[src/rtl/lfsr_fifo_writer_if.sv]
// lfsr_fifo_writer_if: writer bus (slave=writer: start/num_words/lfsr_count/full in; wr_en/wr_data/wr_count/stall_cnt/busy/done out)
interface lfsr_fifo_writer_if #(
  parameter int DATA_W = 8,
  parameter int CNT_W = 16
);
  logic start;
  logic [CNT_W-1:0] num_words;
  logic [DATA_W-1:0] lfsr_count;
  logic full;
  logic wr_en;
  logic [DATA_W-1:0] wr_data;
  logic [CNT_W-1:0] wr_count;
  logic [CNT_W-1:0] stall_cnt;
  logic busy;
  logic done;
  modport master (
    output start, num_words, lfsr_count, full,
    input wr_en, wr_data, wr_count, stall_cnt, busy, done
  );
  modport slave (
    input start, num_words, lfsr_count, full,
    output wr_en, wr_data, wr_count, stall_cnt, busy, done
  );
endinterface

[src/rtl/lfsr_fifo_writer.sv]
// lfsr_fifo_writer: bursts lfsr_count into a FIFO with lfsr-seeded gaps, honours full, counts writes/stalls, pulses done (ports: clk, rst, bus slave)
module lfsr_fifo_writer #(
  parameter int DATA_W = 8,
  parameter int BURST_LEN = 16,
  parameter int CNT_W = 16,
  parameter logic [DATA_W-1:0] GAP_MASK = 'h07
) (
  input logic clk,
  input logic rst,
  lfsr_fifo_writer_if.slave bus
);
  localparam int BW = $clog2(BURST_LEN + 1);
  localparam logic [BW-1:0] BL = BW'(BURST_LEN);
  typedef enum logic [1:0] {IDLE, BURST, GAP, FINISH} state_t;
  state_t state;
  logic [CNT_W-1:0] target;
  logic [CNT_W-1:0] wr_count;
  logic [CNT_W-1:0] stall_cnt;
  logic [BW-1:0] burst_cnt;
  logic [DATA_W-1:0] gap_cnt;
  logic wr_en;
  assign wr_en = state == BURST && !bus.full;
  assign bus.wr_en = wr_en;
  assign bus.wr_data = bus.lfsr_count;
  assign bus.wr_count = wr_count;
  assign bus.stall_cnt = stall_cnt;
  assign bus.busy = state != IDLE;
  assign bus.done = state == FINISH;
  always_ff @(posedge clk) begin
    if (rst) begin
      state <= IDLE;
      target <= '0;
      wr_count <= '0;
      stall_cnt <= '0;
      burst_cnt <= '0;
      gap_cnt <= '0;
    end else begin
      case (state)
        IDLE: if (bus.start) begin
          target <= bus.num_words;
          wr_count <= '0;
          stall_cnt <= '0;
          burst_cnt <= '0;
          state <= bus.num_words != '0 ? BURST : FINISH;
        end
        BURST: if (!wr_en) begin
          stall_cnt <= &stall_cnt ? stall_cnt : stall_cnt + 1'b1;
        end else begin
          wr_count <= wr_count + 1'b1;
          burst_cnt <= burst_cnt + 1'b1;
          if (wr_count + 1'b1 == target) state <= FINISH;
          else if (burst_cnt + 1'b1 == BL) begin
            gap_cnt <= bus.lfsr_count & GAP_MASK;
            state <= GAP;
          end
        end
        GAP: if (gap_cnt == '0) begin
          burst_cnt <= '0;
          state <= BURST;
        end else gap_cnt <= gap_cnt - 1'b1;
        default: state <= IDLE;
      endcase
    end
  end
endmodule

[src/flat_wrapper.sv]
// flat-port wrapper written by rule: the top's interface ports become plain ports
module lfsr_fifo_writer_flat 
#(
  parameter int DATA_W = 8,
  parameter int BURST_LEN = 16,
  parameter int CNT_W = 16,
  parameter logic [DATA_W-1:0] GAP_MASK = 'h07
)
  (clk, rst, bus_start, bus_num_words, bus_lfsr_count, bus_full, bus_wr_en, bus_wr_data, bus_wr_count, bus_stall_cnt, bus_busy, bus_done);
  lfsr_fifo_writer_if #(.DATA_W(DATA_W), .CNT_W(CNT_W)) bus_i ();
  input logic clk;
  input logic rst;
  input wire logic [$bits(bus_i.start)-1:0] bus_start;
  input wire logic [$bits(bus_i.num_words)-1:0] bus_num_words;
  input wire logic [$bits(bus_i.lfsr_count)-1:0] bus_lfsr_count;
  input wire logic [$bits(bus_i.full)-1:0] bus_full;
  output wire logic [$bits(bus_i.wr_en)-1:0] bus_wr_en;
  output wire logic [$bits(bus_i.wr_data)-1:0] bus_wr_data;
  output wire logic [$bits(bus_i.wr_count)-1:0] bus_wr_count;
  output wire logic [$bits(bus_i.stall_cnt)-1:0] bus_stall_cnt;
  output wire logic [$bits(bus_i.busy)-1:0] bus_busy;
  output wire logic [$bits(bus_i.done)-1:0] bus_done;
  assign bus_i.start = bus_start;
  assign bus_i.num_words = bus_num_words;
  assign bus_i.lfsr_count = bus_lfsr_count;
  assign bus_i.full = bus_full;
  assign bus_wr_en = bus_i.wr_en;
  assign bus_wr_data = bus_i.wr_data;
  assign bus_wr_count = bus_i.wr_count;
  assign bus_stall_cnt = bus_i.stall_cnt;
  assign bus_busy = bus_i.busy;
  assign bus_done = bus_i.done;
  lfsr_fifo_writer #(.DATA_W(DATA_W), .BURST_LEN(BURST_LEN), .CNT_W(CNT_W), .GAP_MASK(GAP_MASK)) u_core (.clk(clk), .rst(rst), .bus(bus_i));
endmodule
[config.mk]
export PLATFORM = asap7
export DESIGN_NAME = lfsr_fifo_writer_flat
export DESIGN_NICKNAME = d
export VERILOG_FILES = /design/src/rtl/lfsr_fifo_writer_if.sv /design/src/rtl/lfsr_fifo_writer.sv /design/src/flat_wrapper.sv
export SDC_FILE = /design/constraint.sdc
export NUM_CORES = 1
export LEC_CHECK = 0
export BUFFER_PORTS_ARGS = -buffer_cell BUFx2_ASAP7_75t_R
export CAP_MARGIN = 20
export CORE_ASPECT_RATIO = 0.6
export CORE_MARGIN = 1
export CORE_UTILIZATION = 50
export CORNER = TC
export CTS_CLUSTER_DIAMETER = 10
export DETAILED_ROUTE_END_ITERATION = 8
export PLACE_DENSITY = 0.73
export SLEW_MARGIN = 20
export SYNTH_ARGS = -nofsm -noshare
export SYNTH_HDL_FRONTEND = slang
export SYNTH_SLANG_ARGS = --single-unit
[constraint.sdc]
# times in ps, capacitances in fF
create_clock -name clk -period 514 [get_ports clk]
set_input_delay 51.4 -clock clk [delete_from_list [all_inputs] [get_ports clk]]
set_output_delay 51.4 -clock clk [all_outputs]
set_load 2 [all_outputs]
==> summary.txt, run 1 <==
Timing
  • Max Clk Rate: 2110 MHz
  • Final Worst Setup Slack: 40.3 ps
  • RSZ-0062 raised after global routing: false
  • Layout Skew: between 4 and 5 ps
  • Max_slew headroom: between 40% and 50%
  • Setup violators final: 0
  • Final Critical Period: 474 ps
  • Final Max Slew Viols: 0
  • Tcrit/Tclk final: 92.2%
  • Final Hold Vio Count: 0
  • Setup TNS: 0 ps
  • Slew @ Worst Pin: between 150 and 200 ps

Setup path
  • Worst EP arrival: 533 ps
  • Critical path type: register to register
  • Worst setup SP type: register
  • R2R cell count: 7
  • WP data required: about 570 ps
  • RR Endpoint: u_core.gap_cnt[0]
  • Worst reg2reg path startpoint: u_core.bus.wr_count[3]
  • Endpoint class of the critical path: register
  • Register-to-register setup slack: about 40 ps
  • Worst-path maximum fanout: 11

Die
  • Die ar.: around 160 µm²
  • Die H: roughly 10 µm
  • Core area: 112 µm²
  • Starting Density: ~52%
  • Die Wd: around 16 µm
  • Std-Cell Rows: 30
  • IO Pins: 71

GRT
  • Number of global-route vias before repair: between 4000 and 5000
  • First-pass GRT wire length: 1.96 mm
  • Overall Global Routing Usage: under 10%
  • Largest net degree at the start of global routing: 31
  • Global route total overflow: 0

Power
  • Proportion of power drawn by flip-flops and latches: a little under half
  • Comb power frac: 18.8%
  • Power share of the clock group: a little over a third
  • Leakage: 57.0 nW
  • P_int: 0.248 mW
  • Peak VDD IR: around 1.4 mV
  • Sw frac: 28.9%
  • Sw Pwr: 0.101 mW
  • PwrDens: approximately 5500 nW/µm²

Yosys
  • Syn_nets: 507
  • Post-synthesis simple-gate area fraction: about 28%
  • Ys Warns: 1
  • Syn_area_per_cell: roughly 0.12 µm²
  • Post-Synthesis Cell Area: approximately 57 µm²
  • Largest family of logic cells by synthesized area: simple AND/OR/NAND/NOR gates
  • FF+latch count, synth: 63
  • Compound-Gate Fraction of Synth Area: 25.6%
  • Seq/Total Area, Yosys: 32.0%
  • Adder-cell share of the synthesized area: 0%
  • XOR/XNOR Fraction of Synth Area: between 5 and 6%
  • Unique cell type count in the Yosys netlist: 31
  • Cells after Synth: between 400 and 500

Detailed routing
  • Final wirelength: between 1 and 1.5 mm
  • DRT Pass-1 Iters: 4
  • Detailed-route via count: about 4500
  • Final ANT Viol Nets: 0
  • Routed len/inst: roughly 2.2 µm
  • # DRC: 0
  • DR iter-0 viols: roughly 150
  • Drt via density: 7.75

Final layout
  • Commonest non-fill, non-tap cells in the layout: 63 x DFFHQNx1, 61 x BUFx2, 56 x INVx1
  • Syn-to-layout area delta: 9.80%
  • Filler cells: between 500 and 600
  • Fraction of layout cells with a size suffix above 1: between 30% and 40%
  • FF+latch area: around 18 µm²
  • Commonest non-fill, non-tap cell in the layout: DFFHQNx1
  • Multi-input logic area: between 30 and 40 µm²
  • Antenna fix cells: 0
  • Post-route cell area: 63.1 µm²
  • NumNets Final: 546

Placed design
  • Placer Congestion: between 0.5 and 0.6
  • Pre-CTS worst setup slack: between 50 and 60 ps
  • Dpl cell area: between 60 and 70 µm²
  • Post-DP HPWL: 909 µm
  • Port-buffer cells: 60

CTS
  • Clock Latency Late Sink: 64 ps
  • Post-CTS setup buffers: 0
  • Clk slew on worst S/H paths: about 23 ps
  • Clock tree buffer depth: 2
  • Clk sinks: 63
  • Hold-fix buffers at CTS: 0
  • H-tree level count: 3
  • CTS resizes: 0
  • CTS tree: built
  • CTS Buf Count: 9
  • Clock root buffer: BUFx4

Hold path
  • Worst hold path class: primary input to register
  • Hold Path Stages: 2
  • Hold Startpoint: bus_num_words[6]
  • Endpoint, Worst Hold: u_core.target[6]

Job
  • MaxCap Viol Count: 0

Outcome
  • Outcome: complete, no violations
[worst max-delay path, cell delays in order (launching register included)]
cell and delay (ps):
DFFHQNx1 71, OR5x1 90, OR3x1 46, AO221x1 33, OR5x1 51, OR5x1 85
OA211x2 61, OA21x2 25
[power by group through the flow]
stage	sequential (mW)	clock [mW]	combinational, mW
3_5_place_dp	0.165	0	0.0649
4_1_cts	0.159	0.125	0.0653
5_1_grt	0.159	0.130	0.0687
6_report	0.159	0.125	0.0657
3_3_place_gp	0.165	0	0.0644
2_1_floorplan	0.162	0	0.0589
[flip-flops by register name (all words and copies together), names as in the netlist]
name	cells
u_core.target	16
u_core.bus.wr_count	16
u_core.bus.stall_cnt	16
u_core.state	2
u_core.burst_cnt	5
u_core.gap_cnt	8
[Yosys cell counts, drive strengths merged]
| cell | number | area share [%] |
|---|---|---|
| DFFHQN | 63 | 32 |
| INV | 59 | 4.6 |
| NAND2 | 42 | 6.4 |
| OR3 | 42 | 6.4 |
| BUF | 38 | 5.3 |
| AO21 | 35 | 5.3 |
| OA211 | 25 | 5.1 |
| AOI21 | 24 | 4.9 |
| OA21 | 23 | 4.1 |
| NOR2 | 19 | 2.9 |
| OR4 | 15 | 2.7 |
| AND3 | 13 | 2.0 |
| OR2 | 12 | 1.8 |
| XNOR2 | 11 | 3.1 |
| OR5 | 9 | 1.8 |
| AO221 | 8 | 2.0 |
| OAI21 | 8 | 1.6 |
| AND2 | 7 | 1.1 |
| XOR2 | 7 | 2.0 |
| NAND3 | 6 | 1.7 |
| AOI211 | 3 | 0.91 |
| AND4 | 2 | 0.36 |
| AO22 | 2 | 0.46 |
| AOI221 | 2 | 0.71 |
| AND5 | 1 | 0.20 |
| AO33 | 1 | 0.25 |
| NOR3 | 1 | 0.28 |
| OAI22 | 1 | 0.25 |
[final cells by class]
type / instances / share of cell area, %
Multi-Input combinational cell: 319 / 53.0
Sequential cell: 63 / 29.1
Timing Repair Buffer: 66 / 7.77
Inverter: 59 / 4.16
Clock buffer: 13 / 2.77
Tap cell: 60 / 2.77
Clock inverter: 3 / 0.393
[metrics by stage]
step,cells,hold WS [ps],utilization (%),total power [mW]
2_1_floorplan,479,51.0,-,0.221
3_3_place_gp,567,54.5,54.8,0.230
3_5_place_dp,567,55.1,54.8,0.230
4_1_cts,583,17.5,56.5,0.350
5_1_grt,583,15.1,56.5,0.358
6_report,583,19.1,56.5,0.350
[worst max-delay path by stage]
stage	from	end	slack, ps
final	u_core.bus.wr_count[3]	u_core.gap_cnt[0]	40
after global routing	u_core.bus.wr_count[1]	u_core.gap_cnt[0]	29
after CTS	u_core.bus.wr_count[1]	u_core.gap_cnt[0]	43
after detailed placement	u_core.bus.wr_count[1]	u_core.gap_cnt[0]	50
after global placement	u_core.bus.wr_count[1]	u_core.gap_cnt[0]	54
after floorplan	u_core.bus.wr_count[2]	u_core.gap_cnt[1]	112
[cells by family (layout without fill, tap and decap cells)]
family          Yosys count  after routing
compound gates          132            132
xor+xnor                 18             18
buf+inv                  97            141
flops                    63             63
simple gates            169            169
[metal layers]
metal	global-route usage (%)	wire, µm	vias up
M1	-	-	1733
M2	25.3	555	2393
M3	14.7	507	335
M4	3.71	153	54
M5	2.49	37	2
M6	0.0397	0	0
M7	0	0	-
Note: power is estimated with default switching activity, not from simulation.
==> inputs of run 2 (changes only) <==
--- a/config.mk
+++ b/config.mk
@@ -5,6 +5,7 @@
 export SDC_FILE = /design/constraint.sdc
 export NUM_CORES = 1
 export LEC_CHECK = 0
+export ABC_AREA = 1
 export BUFFER_PORTS_ARGS = -buffer_cell BUFx2_ASAP7_75t_R
 export CAP_MARGIN = 20
 export CORE_ASPECT_RATIO = 0.6
==> summary.txt, run 2 <==
Timing
  • Max_slew headroom: between 30% and 40%
  • Final Hold Vio Count: 0
  • Final Max Slew Viols: 0
  • Slew @ Worst Pin: 214 ps
  • Tcrit/Tclk final: around 90%
  • Final Critical Period: around 460 ps
  • RSZ-0062 raised after global routing: false
  • Max Clk Rate: 2160 MHz
  • Setup violators final: 0
  • Setup TNS: 0 ps
  • Layout Skew: 4.40 ps

Detailed routing
  • # DRC: 0
  • Routed len/inst: roughly 1.9 µm
  • Final wirelength: 1.23 mm
  • DRT Pass-1 Iters: 4
  • Detailed-route via count: 4578
  • DR iter-0 viols: between 100 and 150
  • Final ANT Viol Nets: 0
  • Drt via density: 7.00

Final layout
  • Commonest non-fill, non-tap cells in the layout: 76 x INVx1, 70 x NOR2x1, 63 x DFFHQNx1
  • Filler cells: approximately 640
  • Commonest non-fill, non-tap cell in the layout: INVx1
  • Syn-to-layout area delta: 9.76%
  • Top flop regs: u_core.bus.stall_cnt (16), u_core.bus.wr_count (16), u_core.target (16)
  • Final non-filler cell total: 654
  • Post-route cell area: 68.7 µm²
  • NumNets Final: 615
  • Fraction of layout cells with a size suffix above 1: 30.7%
  • Antenna fix cells: 0

CTS
  • Clk slew on worst S/H paths: between 20 and 25 ps
  • Hold-fix buffers at CTS: 0
  • Clock root buffer: BUFx4
  • Clk sinks: between 60 and 70
  • Post-CTS setup buffers: 0
  • CTS resizes: 0
  • CTS tree: built
  • H-tree level count: 3
  • Clock tree buffer depth: 2
  • Clock Latency Late Sink: ~63 ps
  • CTS Buf Count: 9

Yosys
  • Cells after Synth: around 540
  • Synth area leader: DFFHQNx1
  • Post-synthesis simple-gate area fraction: between 30% and 40%
  • Unique cell type count in the Yosys netlist: 30
  • Synth async-reset ratio: 0%
  • FF+latch count, synth: 63
  • Synth top cells by count: 77 x INVx1, 70 x NOR2x1, 63 x DFFHQNx1
  • Post-synth top area share: between 20% and 30%
  • Adder-cell share of the synthesized area: 0%
  • Post-Synthesis Cell Area: 62.6 µm²
  • Syn_area_per_cell: approximately 0.12 µm²
  • Most common cell in the netlist: INVx1
  • Synth area leaders: DFFHQNx1 29%, NOR2x1 9.8%, NAND2x1 7.8%
  • Ys Warns: 1
  • Ys flop type: DFFHQNx1
  • Compound-Gate Fraction of Synth Area: 26.6%
  • Largest family of logic cells by synthesized area: simple AND/OR/NAND/NOR gates
  • Seq/Total Area, Yosys: around 29%
  • Syn_nets: between 500 and 600
  • XOR/XNOR Fraction of Synth Area: under 10%

GRT
  • Largest net degree at the start of global routing: between 40 and 50
  • Overall Global Routing Usage: 8.72%
  • Global route total overflow: 0
  • First-pass GRT wire length: around 2 mm
  • Number of global-route vias before repair: between 4000 and 5000

Hold path
  • Worst hold path class: primary input to register

Setup path
  • CP delay by family, top: simple AND/OR/NAND/NOR gates
  • Worst EP arrival: ~500 ps
  • Max incr delay on CP: 88 ps
  • Worst setup SP type: register
  • Slowest-stage cell, CP: DFFHQNx1
  • CP Buf/Inv Count: 1
  • Critical path type: register to register
  • Worst-path maximum fanout: 11
  • Endpoint class of the critical path: register
  • WP data required: 560 ps
  • Crit-path cells: NOR2x2 -> NAND2x2 -> NOR2x2 -> NAND2x1 -> INVx1 -> OA21x2 -> OAI21x1 -> NOR2x1 -> NAND2x2 -> NOR2x1 -> AOI21x1 -> NAND2x1 -> AOI21x1

Power
  • Proportion of power drawn by flip-flops and latches: a little over two fifths
  • Leakage: 60.8 nW
  • Sw frac: approximately 30%
  • P_int: about 0.26 mW
  • Total power: about 0.38 mW
  • Sw Pwr: roughly 0.11 mW
  • Peak VDD IR: 2.05 mV
  • Power share of the clock group: between 30 and 40%
  • Comb power frac: approximately 22%
  • PwrDens: around 5500 nW/µm²

Placed design
  • # placed instances: 638
  • Port-buffer cells: 60
  • Placer Congestion: between 0.5 and 0.6
  • Dpl cell area: around 67 µm²
  • Post-DP HPWL: 937 µm

Job
  • MaxCap Viol Count: 0

Die
  • Die H: between 10 and 15 µm
  • Std-Cell Rows: 31
  • Core area: about 120 µm²
  • Starting Density: between 50% and 60%
  • IO Pins: slightly above 70
  • Die ar.: 175 µm²
  • Die Wd: 16.4 µm

Outcome
  • Outcome: complete, no violations
==> run 2: cell types whose count changed after synthesis, moves of 12 or more <==
cell | previous run | this run
AND2x2 | 7 | 37
AO21x1 | 35 | 10
AOI21x1 | 24 | 39
INVx1 | 56 | 77
NAND2x1 | 42 | 56
NOR2x1 | 19 | 70
OA211x2 | 25 | 5
OA21x2 | 23 | 42
OAI21x1 | 8 | 41
OR2x2 | 12 | 0
OR3x1 | 42 | 7
OR4x1 | 15 | 2
==> run 2: power groups by stage <==
stage / combinational [mW] / sequential, mW / clock, mW
after floorplan: 0.0749 / 0.167 / 0
after global placement: 0.0824 / 0.170 / 0
after detailed placement: 0.0831 / 0.170 / 0
after CTS: 0.0834 / 0.164 / 0.130
after global routing: 0.0870 / 0.165 / 0.134
final: 0.0831 / 0.164 / 0.129
==> run 2: layout make-up <==
type	count	area (µm²)	share of cell area [%]
clock buffers	13	1.88	2.74
clock inverters	3	0.219	0.318
inverters	83	3.75	5.45
multi-input cells	366	38.0	55.2
flip-flops and latches	63	18.4	26.7
well taps	62	1.81	2.63
repair buffers	64	4.72	6.88
==> run 2: worst paths after layout <==
| kind | from | cells past startpoint | slack (ps) | to |
|---|---|---|---|---|
| max | u_core.bus.wr_count[0] | 13 | 50 | u_core.gap_cnt[5] |
| min | bus_num_words[13] | 2 | 11 | u_core.target[13] |
| max reg2reg | u_core.bus.wr_count[0] | 13 | 50 | u_core.gap_cnt[5] |
| min reg2reg | u_core.burst_cnt[3] | 1 | 56 | u_core.burst_cnt[3] |
==> run 2: per-stage QoR <==
step | utilization (%) | setup WS, ps | hold WS (ps)
after global placement | 55.2 | 68.6 | 54.6
after floorplan | - | 128 | 53.4
final | 56.9 | 50.3 | 10.9
after global routing | 56.9 | 30.1 | 6.59
after detailed placement | 55.2 | 56.2 | 55.5
after CTS | 56.9 | 48.8 | 9.41
==> run 2: logic make-up after synthesis <==
logic type,after synthesis
flip-flops,63
buffers and inverters,113
AND/OR/NAND/NOR,210
AO/OA/AOI/OAI,150
XOR/XNOR,6
==> run 2: per-layer routing <==
metal	global-route usage, %	vias up	wire [µm]	share of wire [%]
M4	2.94	48	127	10
M7	0	-	0	0
M5	2.30	0	38	3.1
M3	15.0	266	518	42
M2	22.5	2435	546	44
M6	0	0	0	0
M1	-	1829	-	-
==> inputs of run 3 (changes only) <==
--- a/config.mk
+++ b/config.mk
@@ -12,8 +12,10 @@
 export CORE_MARGIN = 1
 export CORE_UTILIZATION = 50
 export CORNER = TC
+export CTS_BUF_LIST = BUFx8_ASAP7_75t_R
 export CTS_CLUSTER_DIAMETER = 10
 export DETAILED_ROUTE_END_ITERATION = 8
+export GPL_TIMING_DRIVEN = 0
 export PLACE_DENSITY = 0.73
 export SLEW_MARGIN = 20
 export SYNTH_ARGS = -nofsm -noshare
==> summary.txt, run 3 (synthesized netlist as in run 2, its figures left out) <==
Outcome
  • Outcome: complete, no violations

Timing
  • Setup TNS: 0 ps
  • Hold slack: roughly 22 ps
  • Final Hold Vio Count: 0
  • Max_slew headroom: between 60% and 70%
  • Layout Skew: ~3.1 ps
  • Final Worst Setup Slack: roughly 84 ps
  • Slew @ Worst Pin: between 100 and 150 ps
  • Setup violators final: 0
  • RSZ-0062 raised after global routing: false
  • Final Critical Period: ~430 ps
  • Max Clk Rate: about 2300 MHz
  • Tcrit/Tclk final: 83.6%
  • Final Max Slew Viols: 0

Die
  • Die H: between 10 and 15 µm
  • Std-Cell Rows: 31
  • Die ar.: 175 µm²
  • Core area: 121 µm²
  • IO Pins: 71
  • Starting Density: roughly half
  • Die Wd: approximately 16 µm

Detailed routing
  • # DRC: 0
  • Detailed-route via count: between 4000 and 5000
  • DRT Pass-1 Iters: 4
  • Drt via density: 6.79
  • Final ANT Viol Nets: 0
  • Final wirelength: 1.26 mm
  • DR iter-0 viols: 74
  • Routed len/inst: ~1.8 µm

Setup path
  • Worst setup path end: u_core.state[0]
  • R2R cell count: 12
  • Worst setup path startpoint: u_core.bus.wr_count[2]
  • Worst reg2reg path startpoint: u_core.bus.wr_count[2]
  • Endpoint class of the critical path: register
  • Worst-path maximum fanout: 9
  • WP data required: between 500 and 600 ps
  • RR Endpoint: u_core.state[0]
  • Register-to-register setup slack: around 84 ps
  • Critical path type: register to register
  • Worst EP arrival: around 470 ps
  • Worst setup SP type: register

GRT
  • Number of global-route vias before repair: about 4300
  • First-pass GRT wire length: slightly above 2 mm
  • Largest net degree at the start of global routing: 11
  • Overall Global Routing Usage: under 10%
  • Global route total overflow: 0

CTS
  • H-tree level count: 3
  • CTS resizes: 0
  • CTS Buf Count: 9
  • Clock root buffer: BUFx8
  • Post-CTS setup buffers: 0
  • Clk sinks: 63
  • Hold-fix buffers at CTS: 0
  • Clock tree buffer depth: 2
  • Clk slew on worst S/H paths: 16 ps
  • Clock Latency Late Sink: 53 ps
  • CTS tree: built

Job
  • MaxCap Viol Count: 0

Power
  • Proportion of power drawn by flip-flops and latches: ~43%
  • P_int: ~0.27 mW
  • PwrDens: 5410 nW/µm²
  • Sw Pwr: approximately 0.11 mW
  • Power share of the clock group: between 30% and 40%
  • Sw frac: 29.7%
  • Peak VDD IR: between 1.5 and 2 mV
  • Comb power frac: 23.7%
  • Leakage: around 64 nW

Placed design
  • # placed instances: roughly 670
  • Placer Congestion: just under 0.6
  • Port-buffer cells: 64
  • Post-DP HPWL: 1.02 mm
  • Pre-CTS worst setup slack: roughly 86 ps

Final layout
  • Commonest non-fill, non-tap cell in the layout: BUFx2
  • Filler cells: between 600 and 700
  • Final non-filler cell total: approximately 680
  • Antenna fix cells: 0
  • Commonest non-fill, non-tap cells in the layout: 88 x BUFx2, 78 x INVx1, 70 x NOR2x1
  • NumNets Final: roughly 650
  • Syn-to-layout area delta: 13.9%
  • Fraction of layout cells with a size suffix above 1: 33.8%
  • Top flop regs: u_core.bus.stall_cnt (16), u_core.bus.wr_count (16), u_core.target (16)

Hold path
  • Worst hold path class: primary input to register
  • Hold Startpoint: bus_num_words[6]
## run 3: final cells by class
cell class                      count  area, µm²  area share (%)
Sequential cell                    63       18.4            25.8
Clock buffer                       11       1.92            2.70
Timing Repair Buffer               64       4.67            6.55
Inverter                           83       3.73            5.24
Tap cell                           62       1.81            2.54
Multi-Input combinational cell    366       38.0            53.3
Buffer                             30       2.54            3.56
Clock inverter                      5      0.277           0.389
## run 3: stage by stage
stage	util, %	cell area (µm²)	power, mW
floorplan	-	62.6	0.242
global placement	57.2	69.1	0.259
detailed placement	57.2	69.1	0.260
CTS	59.1	71.3	0.387
global route	59.1	71.3	0.396
finish	59.1	71.3	0.386
## run 3: routing by layer
layer	GRT usage [%]	vias up	routed length, µm
M7	0	-	0
M6	0	0	0
M5	1.98	0	34
M4	3.90	46	149
M3	15.2	255	517
M2	23.4	2451	562
M1	-	1889	-
## run 3: how the worst min path moves through the flow
stage / slack, ps / end / cells past startpoint
2_1_floorplan: 53 / u_core.burst_cnt[3] / 1
3_3_place_gp: 55 / u_core.burst_cnt[3] / 1
3_5_place_dp: 55 / u_core.burst_cnt[3] / 1
4_1_cts: 22 / u_core.target[6] / 2
5_1_grt: 20 / u_core.target[6] / 2
6_report: 22 / u_core.target[6] / 2
## run 3: critical path: stages, from the launching register on
cell and delay (ps):
DFFHQNx1 70, NOR2x1 43, NAND3x1 56, NOR2x1 44, NOR2x1 26, INVx1 17, AOI21x1 15, OAI21x1 12
NOR2x1 18, NAND2x2 16, NOR3x1 53, NOR2x1 26, AOI21x1 16
## run 3: power by group through the flow
stage,registers [mW],clock network [mW],logic [mW]
5_1_grt,0.164,0.136,0.0960
3_3_place_gp,0.168,0,0.0908
2_1_floorplan,0.167,0,0.0749
6_report,0.164,0.130,0.0916
4_1_cts,0.164,0.132,0.0919
3_5_place_dp,0.168,0,0.0915
